This run uses the IHP SG13G2 PDK with a modified .lib file. The gates' delay, capacitance and power values were changed, so the results differ from those of the original IHP SG13G2. The other PDK files (.lef, .gds, wire RC) are unchanged.

===== config.mk =====
export PLATFORM = ihp-sg13g2
export DESIGN_NAME = ula_exec_ctrl
export DESIGN_NICKNAME = d
export VERILOG_FILES = /design/src/rtl/ula_exec_ctrl.sv
export SDC_FILE = /design/constraint.sdc
export NUM_CORES = 1
export LEC_CHECK = 0
export ABC_CLOCK_PERIOD_IN_PS = 2100
export BUFFER_PORTS_ARGS = -buffer_cell sg13g2_buf_2
export CAP_MARGIN = 5
export CORE_MARGIN = 35
export CORE_UTILIZATION = 45
export CTS_BUF_LIST = sg13g2_buf_16
export CTS_CLUSTER_DIAMETER = 100
export DETAILED_ROUTE_END_ITERATION = 6
export GPL_TIMING_DRIVEN = 0
export LIB_FILES = /design/modified/sg13g2_stdcell_typ_1p20V_25C.lib
export PLACE_DENSITY_LB_ADDON = 0.25
export SYNTH_ARGS = -nofsm -noshare
export SYNTH_HDL_FRONTEND = slang
export SYNTH_SLANG_ARGS = --single-unit

===== constraint.sdc =====
create_clock -name clk -period 2.1 [get_ports clk]
set_clock_uncertainty 0.15 [all_clocks]
set_input_delay 0.21 -clock clk [delete_from_list [all_inputs] [get_ports clk]]
set_output_delay 0.21 -clock clk [all_outputs]
set_load 0.02 [all_outputs]

===== src/rtl/ula_exec_ctrl.sv =====
// Execute-stage controller for Ula4bits: fetches operands from a small register bank,
// drives the combinational ALU, captures its flags, then writes back or signals a branch.
module ula_exec_ctrl #(
    parameter int unsigned WIDTH = 4,
    parameter int unsigned NREG  = 4,
    localparam int unsigned AW   = $clog2(NREG)
) (
    input  logic             clk,
    input  logic             rst,
    input  logic             in_valid,
    output logic             in_ready,
    input  logic [2:0]       in_op,
    input  logic             in_cmp,
    input  logic [AW-1:0]    in_rd,
    input  logic [AW-1:0]    in_rs,
    input  logic [AW-1:0]    in_rt,
    input  logic             load_en,
    input  logic [AW-1:0]    load_addr,
    input  logic [WIDTH-1:0] load_data,
    output logic [WIDTH-1:0] ula_a,
    output logic [WIDTH-1:0] ula_b,
    output logic             ula_x0,
    output logic             ula_x1,
    output logic             ula_x2,
    input  logic [WIDTH-1:0] ula_f,
    input  logic [WIDTH-1:0] ula_menor,
    input  logic [WIDTH-1:0] ula_igual,
    output logic             done,
    output logic             br_taken,
    output logic             flag_lt,
    input  logic [AW-1:0]    dbg_addr,
    output logic [WIDTH-1:0] dbg_data
);

    typedef enum logic [1:0] {StIdle, StRead, StExec, StWb} state_e;

    state_e            r_state;
    state_e            w_state_d;
    logic              w_accept;

    logic [2:0]        r_op;
    logic              r_cmp;
    logic [AW-1:0]     r_rd;
    logic [AW-1:0]     r_rs;
    logic [AW-1:0]     r_rt;
    logic [WIDTH-1:0]  r_res;
    logic              r_eq;
    logic              r_lt;
    logic              r_flag_lt;
    logic [WIDTH-1:0]  r_ula_a;
    logic [WIDTH-1:0]  r_ula_b;
    logic [2:0]        r_ula_x;
    logic [WIDTH-1:0]  r_bank [NREG];

    // Next-state logic and handshake / retire outputs
    always_comb begin
        w_state_d = r_state;
        w_accept  = 1'b0;
        in_ready  = (r_state == StIdle) && !load_en && !rst;
        done      = 1'b0;
        br_taken  = 1'b0;
        unique case (r_state)
            StIdle: begin
                if (in_valid && in_ready) begin
                    w_accept  = 1'b1;
                    w_state_d = StRead;
                end
            end
            StRead: w_state_d = StExec;
            StExec: w_state_d = StWb;
            StWb: begin
                // Retire pulse is masked while reset is asserted so an abort never retires
                done      = !rst;
                br_taken  = !rst && r_cmp && r_eq;
                w_state_d = StIdle;
            end
            default: w_state_d = StIdle;
        endcase
    end

    // State register
    always_ff @(posedge clk) begin
        if (rst) begin
            r_state <= StIdle;
        end else begin
            r_state <= w_state_d;
        end
    end

    // Instruction latch, ALU drive registers and result/flag capture
    always_ff @(posedge clk) begin
        if (rst) begin
            r_op      <= '0;
            r_cmp     <= 1'b0;
            r_rd      <= '0;
            r_rs      <= '0;
            r_rt      <= '0;
            r_res     <= '0;
            r_eq      <= 1'b0;
            r_lt      <= 1'b0;
            r_flag_lt <= 1'b0;
            r_ula_a   <= '0;
            r_ula_b   <= '0;
            r_ula_x   <= '0;
        end else begin
            if (w_accept) begin
                r_op  <= in_op;
                r_cmp <= in_cmp;
                r_rd  <= in_rd;
                r_rs  <= in_rs;
                r_rt  <= in_rt;
            end
            // ALU inputs only change here, so the ALU sees stable operands otherwise
            if (r_state == StRead) begin
                r_ula_a <= r_bank[r_rs];
                r_ula_b <= r_bank[r_rt];
                r_ula_x <= r_op;
            end
            if (r_state == StExec) begin
                r_res <= ula_f;
                r_eq  <= |ula_igual;
                r_lt  <= |ula_menor;
            end
            if (r_state == StWb) begin
                r_flag_lt <= r_lt;
            end
        end
    end

    // Register bank: preload in IDLE has priority, writeback in WB for non-compare ops
    always_ff @(posedge clk) begin
        if (rst) begin
            for (int i = 0; i < NREG; i++) begin
                r_bank[i] <= '0;
            end
        end else if ((r_state == StIdle) && load_en) begin
            r_bank[load_addr] <= load_data;
        end else if ((r_state == StWb) && !r_cmp) begin
            r_bank[r_rd] <= r_res;
        end
    end

    assign ula_a    = r_ula_a;
    assign ula_b    = r_ula_b;
    assign ula_x0   = r_ula_x[0];
    assign ula_x1   = r_ula_x[1];
    assign ula_x2   = r_ula_x[2];
    assign flag_lt  = r_flag_lt;
    assign dbg_data = r_bank[dbg_addr];

endmodule

===== ihp-sg13g2_excerpts/config.mk =====
# Excerpt of ihp-sg13g2/config.mk
# The design's config.mk overrides what is set with ?=.
export DONT_USE_CELLS += \
sg13g2_lgcp_1 \
sg13g2_sighold \
sg13g2_slgcp_1 \
sg13g2_dfrbp_2
export IO_PLACER_V ?= Metal2
export IO_PLACER_H ?= Metal3
export MIN_ROUTING_LAYER    ?= Metal2
export MAX_ROUTING_LAYER    ?= Metal5

===== ihp-sg13g2_excerpts/tech.lef =====
# Excerpt of ihp-sg13g2/lef/sg13g2_tech.lef
LAYER Metal1
  TYPE ROUTING ;
  DIRECTION HORIZONTAL ;
  PITCH 0.42 ;
  WIDTH 0.16 ;
END Metal1
LAYER Metal2
  TYPE ROUTING ;
  DIRECTION VERTICAL ;
  PITCH 0.48 ;
  WIDTH 0.20 ;
END Metal2
LAYER Metal3
  TYPE ROUTING ;
  DIRECTION HORIZONTAL ;
  PITCH 0.42 ;
  WIDTH 0.20 ;
END Metal3
LAYER Metal4
  TYPE ROUTING ;
  DIRECTION VERTICAL ;
  PITCH 0.48 ;
  WIDTH 0.20 ;
END Metal4
LAYER Metal5
  TYPE ROUTING ;
  DIRECTION HORIZONTAL ;
  PITCH 0.42 ;
  WIDTH 0.20 ;
END Metal5
# Excerpt of ihp-sg13g2/lef/sg13g2_stdcell.lef
SITE CoreSite
  CLASS CORE ;
  SIZE 0.48 BY 3.78 ;
END CoreSite

===== ihp-sg13g2_excerpts/setRC.tcl =====
# Excerpt of ihp-sg13g2/setRC.tcl
# kohm/um and pF/um, for estimates until the routed wires are extracted.
set_layer_rc -layer Metal2 -resistance 2.53519E-03 -capacitance 1.69121E-04
set_layer_rc -layer Metal3 -resistance 1.54329E-03 -capacitance 1.82832E-04
set_layer_rc -layer Metal4 -resistance 6.31424E-04 -capacitance 1.66454E-04
set_layer_rc -layer Metal5 -resistance 6.84051E-04 -capacitance 8.57431E-05
set_wire_rc -signal -resistance 2.07259E-03 -capacitance 1.73072E-04
set_wire_rc -clock -resistance 2.48603E-03 -capacitance 1.44812E-04

===== ihp-sg13g2_excerpts/modified/cells.lib =====
/* modified .lib (not the original values) */
/* Excerpt of the modified library that the flow read. Cells: for some kinds of gate, the type with
   the most total area after synthesis of the first run. It also covers part of the worst setup path
   after layout of the first run. Some of that path's arcs have their delay table, with only the
   index points near the path's slews and loads. Further tables are examples, with their first few
   index points only. Everything else is left out. */
/* /design/modified/sg13g2_stdcell_typ_1p20V_25C.lib (modified) */
library (sg13g2_stdcell_typ_1p20V_25C) {
  delay_model : table_lookup;
  capacitive_load_unit (1,pf);
  leakage_power_unit : "1pW";
  time_unit : "1ns";
  voltage_unit : "1V";
  input_threshold_pct_fall : 50;
  input_threshold_pct_rise : 50;
  nom_voltage : 1.2;
  output_threshold_pct_fall : 50;
  output_threshold_pct_rise : 50;
  slew_lower_threshold_pct_fall : 20;
  slew_lower_threshold_pct_rise : 20;
  slew_upper_threshold_pct_fall : 80;
  slew_upper_threshold_pct_rise : 80;
  power_lut_template (POWER_7x7ds1) {
    variable_1 : input_transition_time;
    variable_2 : total_output_net_capacitance;
  }
  lu_table_template (TIMING_DELAY_7x7ds1) {
    variable_1 : input_net_transition;
    variable_2 : total_output_net_capacitance;
  }
  power_lut_template (passive_POWER_7x1ds1) {
    variable_1 : input_transition_time;
  }
  cell (sg13g2_a21oi_1) {
    area : 9.072;
    cell_leakage_power : 183.163;
    pin (Y) {
      direction : "output";
      function : "!((A1*A2)+B1)";
      timing () {
        related_pin : "A1";
        timing_sense : negative_unate;
        timing_type : combinational;
        cell_rise (TIMING_DELAY_7x7ds1) {
          index_1 ("0.0186, 0.0966");
          index_2 ("0.001, 0.0234, 0.039");
          values ( \
            "0.0422192, 0.160833, 0.241862", \
            "0.065383, 0.190046, 0.271457" \
          );
        }
      }
    }
    pin (A1) {
      direction : "input";
      capacitance : 0.00253169;
    }
    pin (A2) {
      direction : "input";
      capacitance : 0.00256157;
    }
    pin (B1) {
      direction : "input";
      capacitance : 0.00241776;
    }
  }
  cell (sg13g2_and3_1) {
    area : 12.7008;
    pin (X) {
      direction : "output";
      function : "(A*B*C)";
      timing () {
        related_pin : "C";
        timing_sense : positive_unate;
        timing_type : combinational;
        cell_rise (TIMING_DELAY_7x7ds1) {
          index_1 ("0.0186, 0.0966, 0.174");
          index_2 ("0.001, 0.0234");
          values ( \
            "0.110174, 0.190807", \
            "0.14124, 0.222572", \
            "0.163474, 0.246365" \
          );
        }
      }
    }
    pin (A) {
      direction : "input";
      capacitance : 0.00243429;
    }
    pin (B) {
      direction : "input";
      capacitance : 0.00241383;
    }
    pin (C) {
      direction : "input";
      capacitance : 0.00242158;
    }
  }
  cell (sg13g2_and4_1) {
    area : 14.5152;
    cell_leakage_power : 274.955;
    pin (X) {
      direction : "output";
      function : "(A*B*C*D)";
    }
    pin (A) {
      direction : "input";
      capacitance : 0.00227498;
    }
    pin (B) {
      direction : "input";
      capacitance : 0.00239596;
    }
    pin (C) {
      direction : "input";
      capacitance : 0.00239154;
    }
    pin (D) {
      direction : "input";
      capacitance : 0.00239918;
    }
  }
  cell (sg13g2_buf_1) {
    area : 7.2576;
    cell_leakage_power : 207.396;
    pin (X) {
      direction : "output";
      function : "A";
      timing () {
        related_pin : "A";
        timing_sense : positive_unate;
        timing_type : combinational;
        cell_rise (TIMING_DELAY_7x7ds1) {
          index_1 ("0.0186, 0.0966");
          index_2 ("0.039, 0.0648");
          values ( \
            "0.225625, 0.327763", \
            "0.273882, 0.37586" \
          );
        }
      }
    }
    pin (A) {
      direction : "input";
      capacitance : 0.00219549;
    }
  }
  cell (sg13g2_buf_2) {
    area : 9.072;
    pin (X) {
      direction : "output";
      function : "A";
      timing () {
        related_pin : "A";
        timing_sense : positive_unate;
        timing_type : combinational;
        cell_rise (TIMING_DELAY_7x7ds1) {
          index_1 ("0.0186, 0.0966, 0.174");
          index_2 ("0.001, 0.0468");
          values ( \
            "0.079617, 0.179207", \
            "0.132782, 0.233907", \
            "0.167181, 0.270409" \
          );
        }
      }
    }
    pin (A) {
      direction : "input";
      capacitance : 0.00254068;
    }
  }
  cell (sg13g2_dfrbpq_1) {
    area : 48.9888;
    cell_leakage_power : 954.665;
    pin (Q) {
      direction : "output";
      function : "IQ";
      timing () {
        related_pin : "CLK";
        timing_sense : non_unate;
        timing_type : rising_edge;
        cell_rise (TIMING_DELAY_7x7ds1) {
          index_1 ("0.0186, 0.0966, 0.174");
          index_2 ("0.001, 0.0234");
          values ( \
            "0.146933, 0.208263", \
            "0.18225, 0.24412", \
            "0.206379, 0.268135" \
          );
        }
      }
    }
    pin (CLK) {
      direction : "input";
      capacitance : 0.00268659;
      internal_power () {
        rise_power (passive_POWER_7x1ds1) {
          index_1 ("0.0186, 0.0966, 0.174");
          values ( \
            "0.00994212, 0.00959445, 0.00961821" \
          );
        }
      }
    }
    pin (D) {
      direction : "input";
      capacitance : 0.00137703;
    }
    pin (RESET_B) {
      direction : "input";
      capacitance : 0.00493406;
    }
    ff (IQ,IQN) {
      clear : "RESET_B'";
      clocked_on : "CLK";
      next_state : "D";
    }
  }
  cell (sg13g2_inv_1) {
    area : 5.4432;
    cell_leakage_power : 126.006;
    pin (Y) {
      direction : "output";
      function : "!(A)";
      timing () {
        related_pin : "A";
        timing_sense : negative_unate;
        timing_type : combinational;
        cell_rise (TIMING_DELAY_7x7ds1) {
          index_1 ("0.0186, 0.0966");
          index_2 ("0.001, 0.0234");
          values ( \
            "0.0224155, 0.0925376", \
            "0.0434184, 0.138843" \
          );
        }
      }
    }
    pin (A) {
      direction : "input";
      capacitance : 0.0025807;
    }
  }
  cell (sg13g2_mux4_1) {
    area : 38.1024;
    cell_leakage_power : 567.269;
    pin (X) {
      direction : "output";
      function : "(A0*(!S0*!S1))+(A1*(S0*!S1))+(A2*(!S0*S1))+(A3*(S0*S1))";
      timing () {
        related_pin : "A0";
        timing_sense : positive_unate;
        timing_type : combinational;
        cell_rise (TIMING_DELAY_7x7ds1) {
          index_1 ("0.0186, 0.0966, 0.174");
          index_2 ("0.001, 0.0234, 0.039");
          values ( \
            "0.163617, 0.258438, 0.311949", \
            "0.202831, 0.297813, 0.351344", \
            "0.235624, 0.331734, 0.38529" \
          );
        }
      }
      internal_power () {
        related_pin : "S1";
        rise_power (POWER_7x7ds1) {
          index_1 ("0.0186, 0.0966");
          index_2 ("0.001, 0.0234");
          values ( \
            "0.00609791, 0.00634325", \
            "0.00633849, 0.00663566" \
          );
        }
      }
    }
    pin (A0) {
      direction : "input";
      capacitance : 0.00303282;
    }
    pin (A1) {
      direction : "input";
      capacitance : 0.00300812;
    }
    pin (A2) {
      direction : "input";
      capacitance : 0.00303134;
    }
    pin (A3) {
      direction : "input";
      capacitance : 0.00309866;
    }
    pin (S0) {
      direction : "input";
      capacitance : 0.00899117;
    }
    pin (S1) {
      direction : "input";
      capacitance : 0.00546967;
    }
  }
  cell (sg13g2_nand2_1) {
    area : 7.2576;
    cell_leakage_power : 95.0574;
    pin (Y) {
      direction : "output";
      function : "!(A*B)";
      internal_power () {
        related_pin : "B";
        rise_power (POWER_7x7ds1) {
          index_1 ("0.0186, 0.0966, 0.174");
          index_2 ("0.001, 0.0234, 0.039");
          values ( \
            "0.00161125, 0.00173311, 0.00171273", \
            "0.00148524, 0.00162067, 0.00162496", \
            "0.00158133, 0.00156973, 0.00160038" \
          );
        }
      }
    }
    pin (A) {
      direction : "input";
      capacitance : 0.00337654;
    }
    pin (B) {
      direction : "input";
      capacitance : 0.0034844;
    }
  }
  cell (sg13g2_nand3b_1) {
    area : 12.7008;
    pin (Y) {
      direction : "output";
      function : "!(!A_N*B*C)";
      timing () {
        related_pin : "C";
        timing_sense : negative_unate;
        timing_type : combinational;
        cell_fall (TIMING_DELAY_7x7ds1) {
          index_1 ("0.174, 0.3294, 0.6408");
          index_2 ("0.001, 0.0234, 0.039");
          values ( \
            "0.161049, 0.399784, 0.549782", \
            "0.197898, 0.470643, 0.629156", \
            "0.246556, 0.588476, 0.766189" \
          );
        }
      }
    }
    pin (A_N) {
      direction : "input";
      capacitance : 0.0026004;
    }
    pin (B) {
      direction : "input";
      capacitance : 0.00347852;
    }
    pin (C) {
      direction : "input";
      capacitance : 0.00349811;
    }
  }
  cell (sg13g2_nor2b_1) {
    area : 9.072;
    cell_leakage_power : 270.937;
    pin (Y) {
      direction : "output";
      function : "!(A+!B_N)";
      timing () {
        related_pin : "A";
        timing_sense : negative_unate;
        timing_type : combinational;
        cell_rise (TIMING_DELAY_7x7ds1) {
          index_1 ("0.0186, 0.0966, 0.174");
          index_2 ("0.001, 0.0234");
          values ( \
            "0.0406203, 0.193301", \
            "0.0669922, 0.233864", \
            "0.0812087, 0.272322" \
          );
        }
      }
    }
    pin (A) {
      direction : "input";
      capacitance : 0.00350818;
    }
    pin (B_N) {
      direction : "input";
      capacitance : 0.00271912;
    }
  }
  cell (sg13g2_o21ai_1) {
    area : 9.072;
    cell_leakage_power : 143.103;
    pin (Y) {
      direction : "output";
      function : "!((A1+A2)*B1)";
      timing () {
        related_pin : "A1";
        timing_sense : negative_unate;
        timing_type : combinational;
        cell_rise (TIMING_DELAY_7x7ds1) {
          index_1 ("0.0186, 0.0966");
          index_2 ("0.001, 0.0234");
          values ( \
            "0.0862255, 0.288479", \
            "0.122999, 0.330281" \
          );
        }
      }
    }
    pin (A1) {
      direction : "input";
      capacitance : 0.00340527;
    }
    pin (A2) {
      direction : "input";
      capacitance : 0.00337401;
    }
    pin (B1) {
      direction : "input";
      capacitance : 0.00324173;
    }
  }
  cell (sg13g2_or2_1) {
    area : 9.072;
    cell_leakage_power : 206.811;
    pin (X) {
      direction : "output";
      function : "(A+B)";
      timing () {
        related_pin : "A";
        timing_sense : positive_unate;
        timing_type : combinational;
        cell_rise (TIMING_DELAY_7x7ds1) {
          index_1 ("0.0186, 0.0966, 0.174");
          index_2 ("0.001, 0.0234");
          values ( \
            "0.0879321, 0.190852", \
            "0.145907, 0.249644", \
            "0.183295, 0.288388" \
          );
        }
      }
    }
    pin (A) {
      direction : "input";
      capacitance : 0.00249344;
    }
    pin (B) {
      direction : "input";
      capacitance : 0.00232009;
    }
  }
  cell (sg13g2_tiehi) {
    area : 7.2576;
    cell_leakage_power : 119.036;
    pin (L_HI) {
      direction : "output";
      function : "1";
    }
  }
}

Results with the modified .lib:
Use of the excerpt's cells after synthesis of the first run.
Cells by type: dfrbpq_1 (number 46, total area 2253.5 µm²); mux4_1 (number 12, total area 457.2 µm²); nand2_1 (number 53, total area 384.7 µm²); a21oi_1 (number 31, total area 281.2 µm²); nor2b_1 (number 14, total area 127.0 µm²); buf_1 (number 9, total area 65.3 µm²); inv_1 (number 7, total area 38.1 µm²); o21ai_1 (number 4, total area 36.3 µm²); and4_1 (number 2, total area 29.0 µm²); buf_2 (number 2, total area 18.1 µm²); and3_1 (number 1, total area 12.7 µm²); nand3b_1 (number 1, total area 12.7 µm²); or2_1 (number 1, total area 9.1 µm²); tiehi (number 1, total area 7.3 µm²); types not in the excerpt (12) (number 47, total area 645.9 µm²); all cells (number 231, total area 4378.1 µm²).

Slew, load and delay along the final worst setup path of the first run. Extracted parasitics: loads include the wires, and delays are computed at the effective capacitance, not at the whole load.

Path kind: flip-flop to output port. Clock arrival at the launching flip-flop: 0.2395 ns.

Arc by arc: dfrbpq_1 (timing arc CLK to Q, edge in and out rise to rise, input wire delay 0.0000 ns, input transition 0.0343 ns, output load 0.0170 pF, cell delay 0.1977 ns); buf_8 (timing arc A to X, edge in and out rise to rise, input wire delay 0.0001 ns, input transition 0.0722 ns, output load 0.0168 pF, cell delay 0.1250 ns); buf_1 (timing arc A to X, edge in and out rise to rise, input wire delay 0.0000 ns, input transition 0.0343 ns, output load 0.0430 pF, cell delay 0.2508 ns); nand3b_1 (timing arc C to Y, edge in and out rise to fall, input wire delay 0.0005 ns, input transition 0.2557 ns, output load 0.0109 pF, cell delay 0.2939 ns); buf_1 (timing arc A to X, edge in and out fall to fall, input wire delay 0.0001 ns, input transition 0.2050 ns, output load 0.0095 pF, cell delay 0.1890 ns); inv_1 (timing arc A to Y, edge in and out fall to rise, input wire delay 0.0001 ns, input transition 0.0613 ns, output load 0.0058 pF, cell delay 0.0520 ns); and3_1 (timing arc C to X, edge in and out rise to rise, input wire delay 0.0000 ns, input transition 0.0420 ns, output load 0.0037 pF, cell delay 0.1294 ns); buf_2 (timing arc A to X, edge in and out rise to rise, input wire delay 0.0000 ns, input transition 0.0394 ns, output load 0.0254 pF, cell delay 0.1468 ns).

Arrival time: 1.6255 ns. Data required time: 1.7400 ns. Path slack: 0.1145 ns.

Results with the modified .lib:
==> impl_results.md, run 1 <==
- Status: complete, no violations
- Vias/cell: 5.36
- TritonCTS clock tree: done
- Final nets: 385
- Crit share post-route: about 95%
- Crit-path cells: buf_8 -> buf_1 -> nand3b_1 -> buf_1 -> inv_1 -> and3_1 -> buf_2
- Tot GR Track Use: 4.46%
- CP Launch Point: r_state[1]
- Tap Cells: 0
- CTS clk-pin slew, worst paths: 30 ps
- H-tree lvl count: 3
- Cts bufs inserted: 9
- Total power: 2150 uW
- Power Density: around 380 nW/um^2
- Gate power share: between 6 and 7%
- Largest net degree at the start of global routing: 9
- Post-route setup slack: 115 ps
- CTS max path bufs: 2
- Global-route wire length before repair: about 14000 um
- Max-Cap Viols: 0
- Relative slew slack: 75.3%
- Vias in the first global route: 2076
- Root Driver: buf_16
- Crit path to: br_taken
- Total number of vias: 1880
- CP top delay family: buffers and inverters
- Synth Area per Inst: roughly 19 um^2
- Worst skew pair latency: roughly 240 ps
- Share of layout cells above drive strength 1: 19.4%
- Tightest Hold Check Type: input pin to flop
- Min-delay src: in_rd[0]
- FP Rows: 25
- Die width: 169 um
- Switching part of the total power: 16.0%
- Die H: 169 um
- Final Max Slew Viols: 0
- Initial antenna violation count: 0
- Peak supply drop: 0.00771 V
- Pleak: 0.495 uW
- Initial Util: 47.1%
- N_diodes: 0
- CTS sink count: 46
- Clock Power Share: between 40% and 50%
- Most used cell along the critical path: buf_1
- FF-to-FF path depth: 7
- Final Critical Period: 1990 ps
- Cell-internal power: 1800 uW
- Synth Instances: ~230
- Seq/Total Area, Yosys: 51.5%
- TritonRoute pass-1 iters: 4
- FF-to-FF End: r_bank[0][0]
- Critical path class: flop to output port
- Overflow after GRT: 0
- Instance count on the critical path: 7
- Startpoint types: flop
- Worst path slowest cell: nand3b_1
- Final setup fails: 0
- Setup slack, reg-to-reg: 130 ps
- Die area: 28400 um^2
- Initial DRC count: 54
- ANT nets after route: 0
- Dpl hpwl: 7650 um
- Syn. warnings: 1
- Synthesis-to-finish area growth: 30.1%
- Core Region: 9300 um^2
- Seq pwr share: approximately 52%
- Critical path buffers and inverters: 5
- WP data required: 1740 ps
- Top Ports: 53
- Max-fanout violation count: 0
- Maximum clock frequency: 504 MHz
- CP endpoint kind: output port
- Final hold viol count: 0
- Max FO, Critical Path: 8
- WL final: 9220 um
- Max stage delay on crit path: 290 ps
- Final RePlAce weighted congestion: roughly 0.52
- RSZ-0062 raised after global routing: true
- Crit path DAT: 1630 ps
- Port Buffers: 49
- Worst slew pin tran: a little over 600 ps
- Mapped Area: 4380 um^2
- Yosys cell types: 26
- Net Sw Power: 344 uW
- Hold Buf Count CTS: 0
- Seq cells post-synth: 46
- # DRC: 0
- Pre-CTS WS: -6.17 ps
- Reg2reg start: r_state[1]
- WL/cell: around 26 um
==> metrics by stage <==
step	cell area [um^2]	hold slack (ps)	utilization [%]	std cells	setup TNS [ps]
after global routing	5700	18.9	61.2	351	-10.7
after global placement	5150	132	55.4	325	0
final	5700	30.2	61.2	351	0
after floorplan	4700	121	-	276	0
after detailed placement	5240	137	56.4	338	-9.94
after CTS	5680	11.7	61.1	351	0
==> registers in the layout (all words and copies together) (netlist names) <==
name and cells:
r_ula_x 3, r_lt 1, ula_b 4, r_rs 2, r_res 4, r_rt 2, r_state 2, flag_lt 1
ula_a 4, r_op 3, r_eq 1, r_rd 2, r_cmp 1, r_bank 16
==> cells in the final DEF, fill, tap and decap left out <==
master    count
a21oi_1      31
and2_1        1
and3_1        1
and4_1        2
buf_1        23
buf_16       10
buf_2        52
buf_8         2
dfrbpq_1     46
inv_1         9
mux2_1       16
mux4_1       12
nand2_1      53
nand2_2       1
nand2b_1      2
nand2b_2      1
nand3_1       6
nand3b_1      1
nand4_1       1
nor2_1        5
nor2b_1      14
nor3_1        6
nor3_2        1
nor4_1        3
nor4_2        1
o21ai_1       4
or2_1         1
tiehi        46
==> metal layers <==
layer,GRT usage [%],vias up,share of wire [%],routed length [um]
Metal1,-,1050,-,-
Metal2,10.8,818,52,4820
Metal3,7.39,12,46,4280
Metal4,0,0,1.2,114
Metal5,0,-,0,0
==> kinds of logic (layout without fill, tap and decap cells) <==
logic type	after synthesis	count (layout)	share of synthesized area, %
DFF	46	46	51.5
and+or+nand+nor	100	100	19.1
other	1	46	0.166
muxes	28	28	17.1
AOI/OAI and AO/OA	35	35	7.25
buffers and inverters	21	96	4.89
==> tightest hold or removal path, delay by kind of cell <==
kind / cells / cell delay [ps]
AND/OR/NAND/NOR: 1 / 50
AO/OA/AOI/OAI: 1 / 50
buffers and inverters: 1 / 80
==> what timing repair did <==
item / in CTS / in global routing
pin swaps: 1 / 0
setup buffers: 2 / 0
endpoints found under the setup margin: 5 / 11
resized for setup: 0 / 3
==> cells in the mapped netlist <==
master	instances	area (um^2)
nand3_1	6	54.4
nor3_1	6	54.4
and3_1	1	12.7
dfrbpq_1	46	2250
buf_2	2	18.1
and2_1	1	9.07
nand2_1	53	385
mux2_1	16	290
nor2b_1	14	127
nor3_2	1	16.3
o21ai_1	4	36.3
or2_1	1	9.07
tiehi	1	7.26
inv_1	7	38.1
a21oi_1	31	281
and4_1	2	29.0
mux4_1	12	457
nand2b_1	3	27.2
buf_1	9	65.3
nand2_2	1	10.9
buf_16	1	45.4
nor2_1	5	36.3
nand4_1	1	10.9
nor4_1	4	43.5
buf_8	2	47.2
nand3b_1	1	12.7
==> worst min path at each step <==
stage | to | depth (start not counted)
6_report | r_rd[0] | 3
5_1_grt | r_res[0] | 3
4_1_cts | r_op[0] | 3
3_5_place_dp | r_eq | 2
3_3_place_gp | r_eq | 2
2_1_floorplan | r_eq | 2
==> final cells by class <==
class / instances / area [um^2]
tie: 46 / 334
multi-input combinational: 163 / 1920
inverter: 7 / 38.1
buffer: 14 / 176
fill: 511 / 3600
clock buffer: 9 / 408
clock inverter: 2 / 10.9
timing repair buffer: 64 / 555
sequential: 46 / 2250
==> power by group through the flow <==
stage	Combinational, uW	Sequential, uW	Clock (uW)
floorplan	90.7	1110	0
global placement	132	1120	0
detailed placement	141	1120	0
CTS	141	1110	912
global route	156	1110	940
finish	142	1110	899
No activity file was read; power rests on OpenSTA's default activity.
==> inputs of run 2 (changes only) <==
--- a/config.mk
+++ b/config.mk
@@ -16,6 +16,7 @@
 export GPL_TIMING_DRIVEN = 0
 export LIB_FILES = /design/modified/sg13g2_stdcell_typ_1p20V_25C.lib
 export PLACE_DENSITY_LB_ADDON = 0.25
+export RECOVER_POWER = 100
 export SYNTH_ARGS = -nofsm -noshare
 export SYNTH_HDL_FRONTEND = slang
 export SYNTH_SLANG_ARGS = --single-unit
Results with the modified .lib:
==> run 2 against run 1 <==
  * Sequential power about the same
  * Non-clock buffer count is the same
  * Combinational power down 4%
  * Clock power about the same
  * Global-route usage unchanged
  * Wire length about the same
  * Utilization fell by 0.90 points
  * Cell area down 1.5%
  * Via count grew 2.0%
  * Register-to-register slack hardly changed
  * Critical endpoint unchanged
  * Largest cell class unchanged
  * Highest routed layer unchanged
==> impl_results.md, run 2 (same netlist as run 1, synthesis figures left out) <==
- Status: complete, no violations (unchanged)
- Die area: 28400 um^2 (unchanged)
- CP top delay family: buffers and inverters (unchanged)
- CP endpoint kind: output port (unchanged)
- Vias/cell: 5.46 (was 5.36)
- Most used cell along the critical path: buf_1 (unchanged)
- Cts bufs inserted: 9 (unchanged)
- Largest register FFs: 16 (unchanged)
- CTS max path bufs: 2 (unchanged)
- # DRC: 0 (unchanged)
- TritonCTS clock tree: done (unchanged)
- Setup TNS: 0 ps (unchanged)
- Metal2 wire length: 4870 um (was 4820 um)
- Synthesis-to-finish area growth: 28.2% (was 30.1%)
- Final hold viol count: 0 (unchanged)
- Vias in the first global route: 2076 (unchanged)
- Total number of vias: 1918 (was 1880)
- Critical path class: flop to output port (unchanged)
- Final Core Density: 60.4% (was 61.2%)
- Worst slew pin tran: 617 ps (was 620 ps)
- Overflow after GRT: 0 (unchanged)
- Initial Util: 47.1% (unchanged)
- Die H: 169 um (unchanged)
- Root Driver: buf_16 (unchanged)
- WL final: 9230 um (was 9220 um)
- Pleak: 0.498 uW (was 0.495 uW)
- Dpl hpwl: 7650 um (unchanged)
- Max-fanout violation count: 0 (unchanged)
- Initial antenna violation count: 0 (unchanged)
- FP Rows: 25 (unchanged)
- Max FO, Critical Path: 8 (unchanged)
- Port Buffers: 49 (unchanged)
- Largest net degree at the start of global routing: 9 (unchanged)
- Metal3 WL: 4280 um (about the same)
- Power Density: 382 nW/um^2 (was 377 nW/um^2)
- Final RePlAce weighted congestion: 0.524 (unchanged)
- Relative slew slack: 75.4% (was 75.3%)
- Tightest Hold Check Type: input pin to flop (unchanged)
- Global-route wire length before repair: 14000 um (unchanged)
- Startpoint types: flop (unchanged)
- CTS sink count: 46 (unchanged)
- Initial DRC count: 63 (was 54)
- Final Max Slew Viols: 0 (unchanged)
- WP data required: 1740 ps (about the same)
- Crit-path cells: buf_8 -> buf_1 -> nand3b_1 -> buf_1 -> inv_1 -> and3_1 -> buf_2 (unchanged)
- Maximum clock frequency: 504 MHz (about the same)
- Top Ports: 53 (unchanged)
- Critical path buffers and inverters: 5 (unchanged)
- Max stage delay on crit path: 290 ps (about the same)
- Largest reg by FF count: r_bank (unchanged)
- RSZ-0062 raised after global routing: true (unchanged)
- Final setup fails: 0 (unchanged)
- Commonest cells after routing, fill and taps aside: 53 x nand2_1, 46 x dfrbpq_1, 46 x tiehi, 41 x buf_1, 36 x buf_2 (was 53 x nand2_1, 52 x buf_2, 46 x dfrbpq_1, 46 x tiehi, 31 x a21oi_1)
- Final nets: 385 (unchanged)
- Crit share post-route: 94.5% (about the same)
- ANT nets after route: 0 (unchanged)
- Tap Cells: 0 (unchanged)
- Hold Buf Count CTS: 0 (unchanged)
- TritonRoute pass-1 iters: 4 (unchanged)
- Max-Cap Viols: 0 (unchanged)
- Worst skew pair latency: 240 ps (about the same)
- Share of layout cells above drive strength 1: 14.2% (was 19.4%)
- Core Region: 9300 um^2 (unchanged)
- N_diodes: 0 (unchanged)
- Crit path DAT: 1630 ps (about the same)
- Worst path slowest cell: nand3b_1 (unchanged)
- Final Critical Period: 1990 ps (about the same)
- WL/cell: 26.3 um (about the same)
- CTS clk-pin slew, worst paths: 30 ps (about the same)
- H-tree lvl count: 3 (unchanged)
- Fillers: 523 (was 511)
- Commonest non-fill, non-tap cell in the layout: nand2_1 (unchanged)
- Peak supply drop: 0.00772 V (was 0.00771 V)
- Metal4 WL: 77 um (was 114 um)
- Tot GR Track Use: 4.46% (unchanged)
- Die width: 169 um (unchanged)
==> run 2: cell count changes in the layout (fill, tap and decap cells not counted) <==
cell and delta:
buf_1 +18, buf_16 -1, buf_2 -16, buf_8 -1
==> run 2: area by class of cell <==
| cell class | count | area (um^2) | area share, % |
|---|---|---|---|
| tie | 46 | 334 | 5.95 |
| timing repair buffer | 64 | 526 | 9.38 |
| clock buffer | 9 | 408 | 7.27 |
| multi-input combinational | 163 | 1920 | 34.2 |
| buffer | 14 | 122 | 2.17 |
| clock inverter | 2 | 10.9 | 0.194 |
| inverter | 7 | 38.1 | 0.679 |
| sequential | 46 | 2250 | 40.2 |
==> run 2: stage by stage <==
stage	cells	total power, uW	cell area [um^2]	hold WS [ps]	setup slack [ps]
after floorplan	276	1200	4700	121	341
after global placement	325	1250	5150	132	315
after detailed placement	338	1260	5240	137	-6.17
after CTS	351	2160	5680	11.7	43.7
after global routing	351	2200	5610	18.9	-10.7
final	351	2140	5610	30.2	115
==> run 2: repair_timing <==
action	in CTS	in global routing
endpoints found under the setup margin	5	11
setup buffers	2	0
endpoints found under the hold margin	0	0
pin swaps	1	0
resized for setup	0	3
==> run 2: worst min-delay path, stage by stage <==
cell and delay [ps]:
buf_2 80, nand2_1 50, a21oi_1 50
==> run 2: path summary, 6_finish.rpt <==
kind	cells after the start	slack (ps)	endpoint	startpoint
max	7	110	br_taken	r_state[1]
min	3	30	r_rd[0]	in_rd[0]
max reg2reg	7	130	r_bank[0][0]	r_state[1]
min reg2reg	2	150	ula_b[1]	ula_b[1]
==> run 2: metal layers <==
metal,share of wire [%],global-route usage [%]
Metal2,53,10.8
Metal3,46,7.39
Metal5,0,0
Metal4,0.83,0
==> run 2: power by group <==
part / internal, uW / switching [uW] / total [uW]
Combinational: 63.3 / 73.4 / 137
Sequential: 1090 / 12.9 / 1110
Clock: 640 / 259 / 900
==> inputs of run 3 (changes only) <==
--- a/config.mk
+++ b/config.mk
@@ -5,12 +5,12 @@
 export SDC_FILE = /design/constraint.sdc
 export NUM_CORES = 1
 export LEC_CHECK = 0
-export ABC_CLOCK_PERIOD_IN_PS = 2100
+export ABC_CLOCK_PERIOD_IN_PS = 2400
 export BUFFER_PORTS_ARGS = -buffer_cell sg13g2_buf_2
 export CAP_MARGIN = 5
 export CORE_MARGIN = 35
 export CORE_UTILIZATION = 45
-export CTS_BUF_LIST = sg13g2_buf_16
+export CTS_BUF_LIST = sg13g2_buf_2 sg13g2_buf_4 sg13g2_buf_8
 export CTS_CLUSTER_DIAMETER = 100
 export DETAILED_ROUTE_END_ITERATION = 6
 export GPL_TIMING_DRIVEN = 0
==> constraint.sdc (replaced) <==
create_clock -name clk -period 2.4 [get_ports clk]
set_clock_uncertainty 0.15 [all_clocks]
set_input_delay 0.24 -clock clk [delete_from_list [all_inputs] [get_ports clk]]
set_output_delay 0.24 -clock clk [all_outputs]
set_load 0.02 [all_outputs]
Results with the modified .lib:
==> run 3 against run 2 <==
  * Sequential cell count unchanged
  * Combinational power about the same
  * Largest cell class unchanged
  * Clock power decreased by 66%
  * Critical endpoint unchanged
  * Via count increased by 2.6%
  * Highest routed layer unchanged
==> impl_results.md, run 3 (same netlist as run 1, synthesis figures left out) <==
- Relative slew slack: 75.7% (was 75.4%)
- WP data required: 2010 ps (was 1740 ps)
- Core Region: 9300 um^2 (unchanged)
- CP top delay family: buffers and inverters (unchanged)
- CP endpoint kind: output port (unchanged)
- Most used cell along the critical path: buf_1 (unchanged)
- Crit path DAT: 1780 ps (was 1630 ps)
- Die width: 169 um (unchanged)
- Post-CTS Setup Inserts: 0 (was 2)
- Die area: 28400 um^2 (unchanged)
- WL final: 9470 um (was 9230 um)
- Max-Cap Viols: 0 (unchanged)
- Maximum clock frequency: 461 MHz
- TritonRoute pass-1 iters: 4 (unchanged)
- Final hold viol count: 0 (unchanged)
- WL/cell: 26.0 um (was 26.3 um)
- FP Rows: 25 (unchanged)
- Total number of vias: 1968 (was 1918)
- CTS sink count: 46 (unchanged)
- Critical path buffers and inverters: 4 (was 5)
- Design Area, Final: 5550 um^2 (was 5610 um^2)
- Final Critical Period: 2170 ps
- ANT nets after route: 0 (unchanged)
- Cell-internal power: 1160 uW (was 1800 uW)
- Vias in the first global route: 2135 (was 2076)
- CTS clk-pin slew, worst paths: 70 ps (was 30 ps)
- Uppermost layer routed: Metal4 (unchanged)
- Overflow after GRT: 0 (unchanged)
- Max-fanout violation count: 0 (unchanged)
- PostCTS Resize Cnt: 0 (unchanged)
- CTS max path bufs: 2 (unchanged)
- Commonest non-fill, non-tap cell in the layout: nand2_1 (unchanged)
- Gate power share: 9.6% (was 6.4%)
- Seq pwr share: 68.4% (was 51.6%)
- Crit-path cells: buf_8 -> buf_1 -> nand3b_1 -> inv_1 -> and3_1 -> buf_1 (was buf_8 -> buf_1 -> nand3b_1 -> buf_1 -> inv_1 -> and3_1 -> buf_2)
- Global-route wire length before repair: 14400 um (was 14000 um)
- N_diodes: 0 (unchanged)
- Setup TNS: 0 ps (unchanged)
- Tot GR Track Use: 4.58% (was 4.46%)
- Tightest Hold Check Type: input pin to flop (unchanged)
- Peak supply drop: 0.00491 V (was 0.00772 V)
- Critical path class: flop to output port (unchanged)
- Worst slew pin tran: 610 ps (was 617 ps)
- Worst path slowest cell: nand3b_1 (unchanged)
- Largest register FFs: 16 (unchanged)
- Port Buffers: 49 (unchanged)
- Final setup fails: 0 (unchanged)
- Pleak: 0.496 uW (was 0.498 uW)
- Largest reg by FF count: r_bank (unchanged)
- # DRC: 0 (unchanged)
- Startpoint types: flop (unchanged)
- Dpl cell area: 5240 um^2 (unchanged)
- Fin cells: 364 (was 351)
- Vias/cell: 5.41 (was 5.46)
- Initial Util: 47.1% (unchanged)
- Die H: 169 um (unchanged)
- Clock Power Share: 22.0% (was 42.0%)
- Final nets: 398 (was 385)
- Synthesis-to-finish area growth: 26.8% (was 28.2%)
- Max FO, Critical Path: 8 (unchanged)
- Metal4 WL: 247 um (was 77 um)
- Power Density: 253 nW/um^2 (was 382 nW/um^2)
- Largest net degree at the start of global routing: 9 (unchanged)
- Final Max Slew Viols: 0 (unchanged)
- H-tree lvl count: 3 (unchanged)
- Worst skew pair latency: 350 ps (was 240 ps)
- Cts bufs inserted: 9 (unchanged)
- Status: complete, no violations (unchanged)
- Metal3 WL: 4210 um (was 4280 um)
- Net Sw Power: 242 uW (was 345 uW)
- Metal2 wire length: 5010 um (was 4870 um)
- Max stage delay on crit path: 420 ps (was 290 ps)
- Dpl hpwl: 7650 um (unchanged)
- Top Ports: 53 (unchanged)
- TritonCTS clock tree: done (unchanged)
- Commonest cells after routing, fill and taps aside: 54 x nand2_1, 46 x dfrbpq_1, 46 x tiehi, 43 x buf_1 (was 53 x nand2_1, 46 x dfrbpq_1, 46 x tiehi, 41 x buf_1, 36 x buf_2)
- Share of layout cells above drive strength 1: 11.8% (was 14.2%)
- Switching part of the total power: 17.2% (was 16.1%)
- RSZ-0062 raised after global routing: false (was true)
- Final RePlAce weighted congestion: 0.524 (unchanged)
- Total power: 1400 uW (was 2140 uW)
- Tap Cells: 0 (unchanged)
- Placed cells: 338 (unchanged)
- Crit share post-route: 90.4%
- Initial antenna violation count: 0 (unchanged)
- Initial DRC count: 83 (was 63)
- Root Driver: buf_4 (was buf_16)
-- run 3: area by class of cell --
| cell class | count | area [um^2] |
|---|---|---|
| Buffer | 14 | 136 |
| Clock buffer | 9 | 131 |
| Clock inverter | 2 | 10.9 |
| Fill cell | 535 | 3750 |
| Inverter | 7 | 38.1 |
| Multi-Input combinational cell | 163 | 1900 |
| Sequential cell | 46 | 2250 |
| Tie cell | 46 | 334 |
| Timing Repair Buffer | 77 | 749 |
-- run 3: worst register-to-register path, delay by kind of cell, from the launching register on --
family / cells / stage delay (ps)
buffers and inverters: 2 / 350
AOI/OAI and AO/OA: 1 / 300
and+or+nand+nor: 2 / 780
DFF: 1 / 210
muxes: 1 / 200
-- run 3: worst paths after layout --
| kind | slack [ps] | depth (start not counted) | end | from |
|---|---|---|---|---|
| max | 230 | 6 | br_taken | r_state[1] |
| min reg2reg | 160 | 2 | ula_b[1] | ula_b[1] |
| max reg2reg | 280 | 6 | r_bank[3][3] | r_state[1] |
| min | 50 | 5 | r_lt | ula_menor[1] |
-- run 3: stage by stage --
step / setup slack, ps / util (%) / hold slack, ps
global route: 63.3 / 59.7 / 48.4
detailed placement: 294 / 56.4 / 137
CTS: 253 / 60.5 / 42.5
finish: 229 / 59.7 / 52.3
floorplan: 611 / - / 121
global placement: 594 / 55.4 / 132
-- run 3: power groups by stage --
stage | combinational [uW] | clock, uW | sequential (uW)
after CTS | 138 | 318 | 960
after global routing | 147 | 345 | 960
final | 135 | 308 | 960
after global placement | 115 | 0 | 977
after detailed placement | 123 | 0 | 978
after floorplan | 79.3 | 0 | 975
-- run 3: what timing repair did --
action                     in CTS  in global routing
setup endpoints to repair       0                  0
hold buffers                   15                  0
hold endpoints to repair       15                  0
-- run 3: routing by layer --
layer	track usage, %	up-vias
Metal3	7.27	42
Metal4	0	0
Metal1	-	1070
Metal2	11.5	856
Metal5	0	-
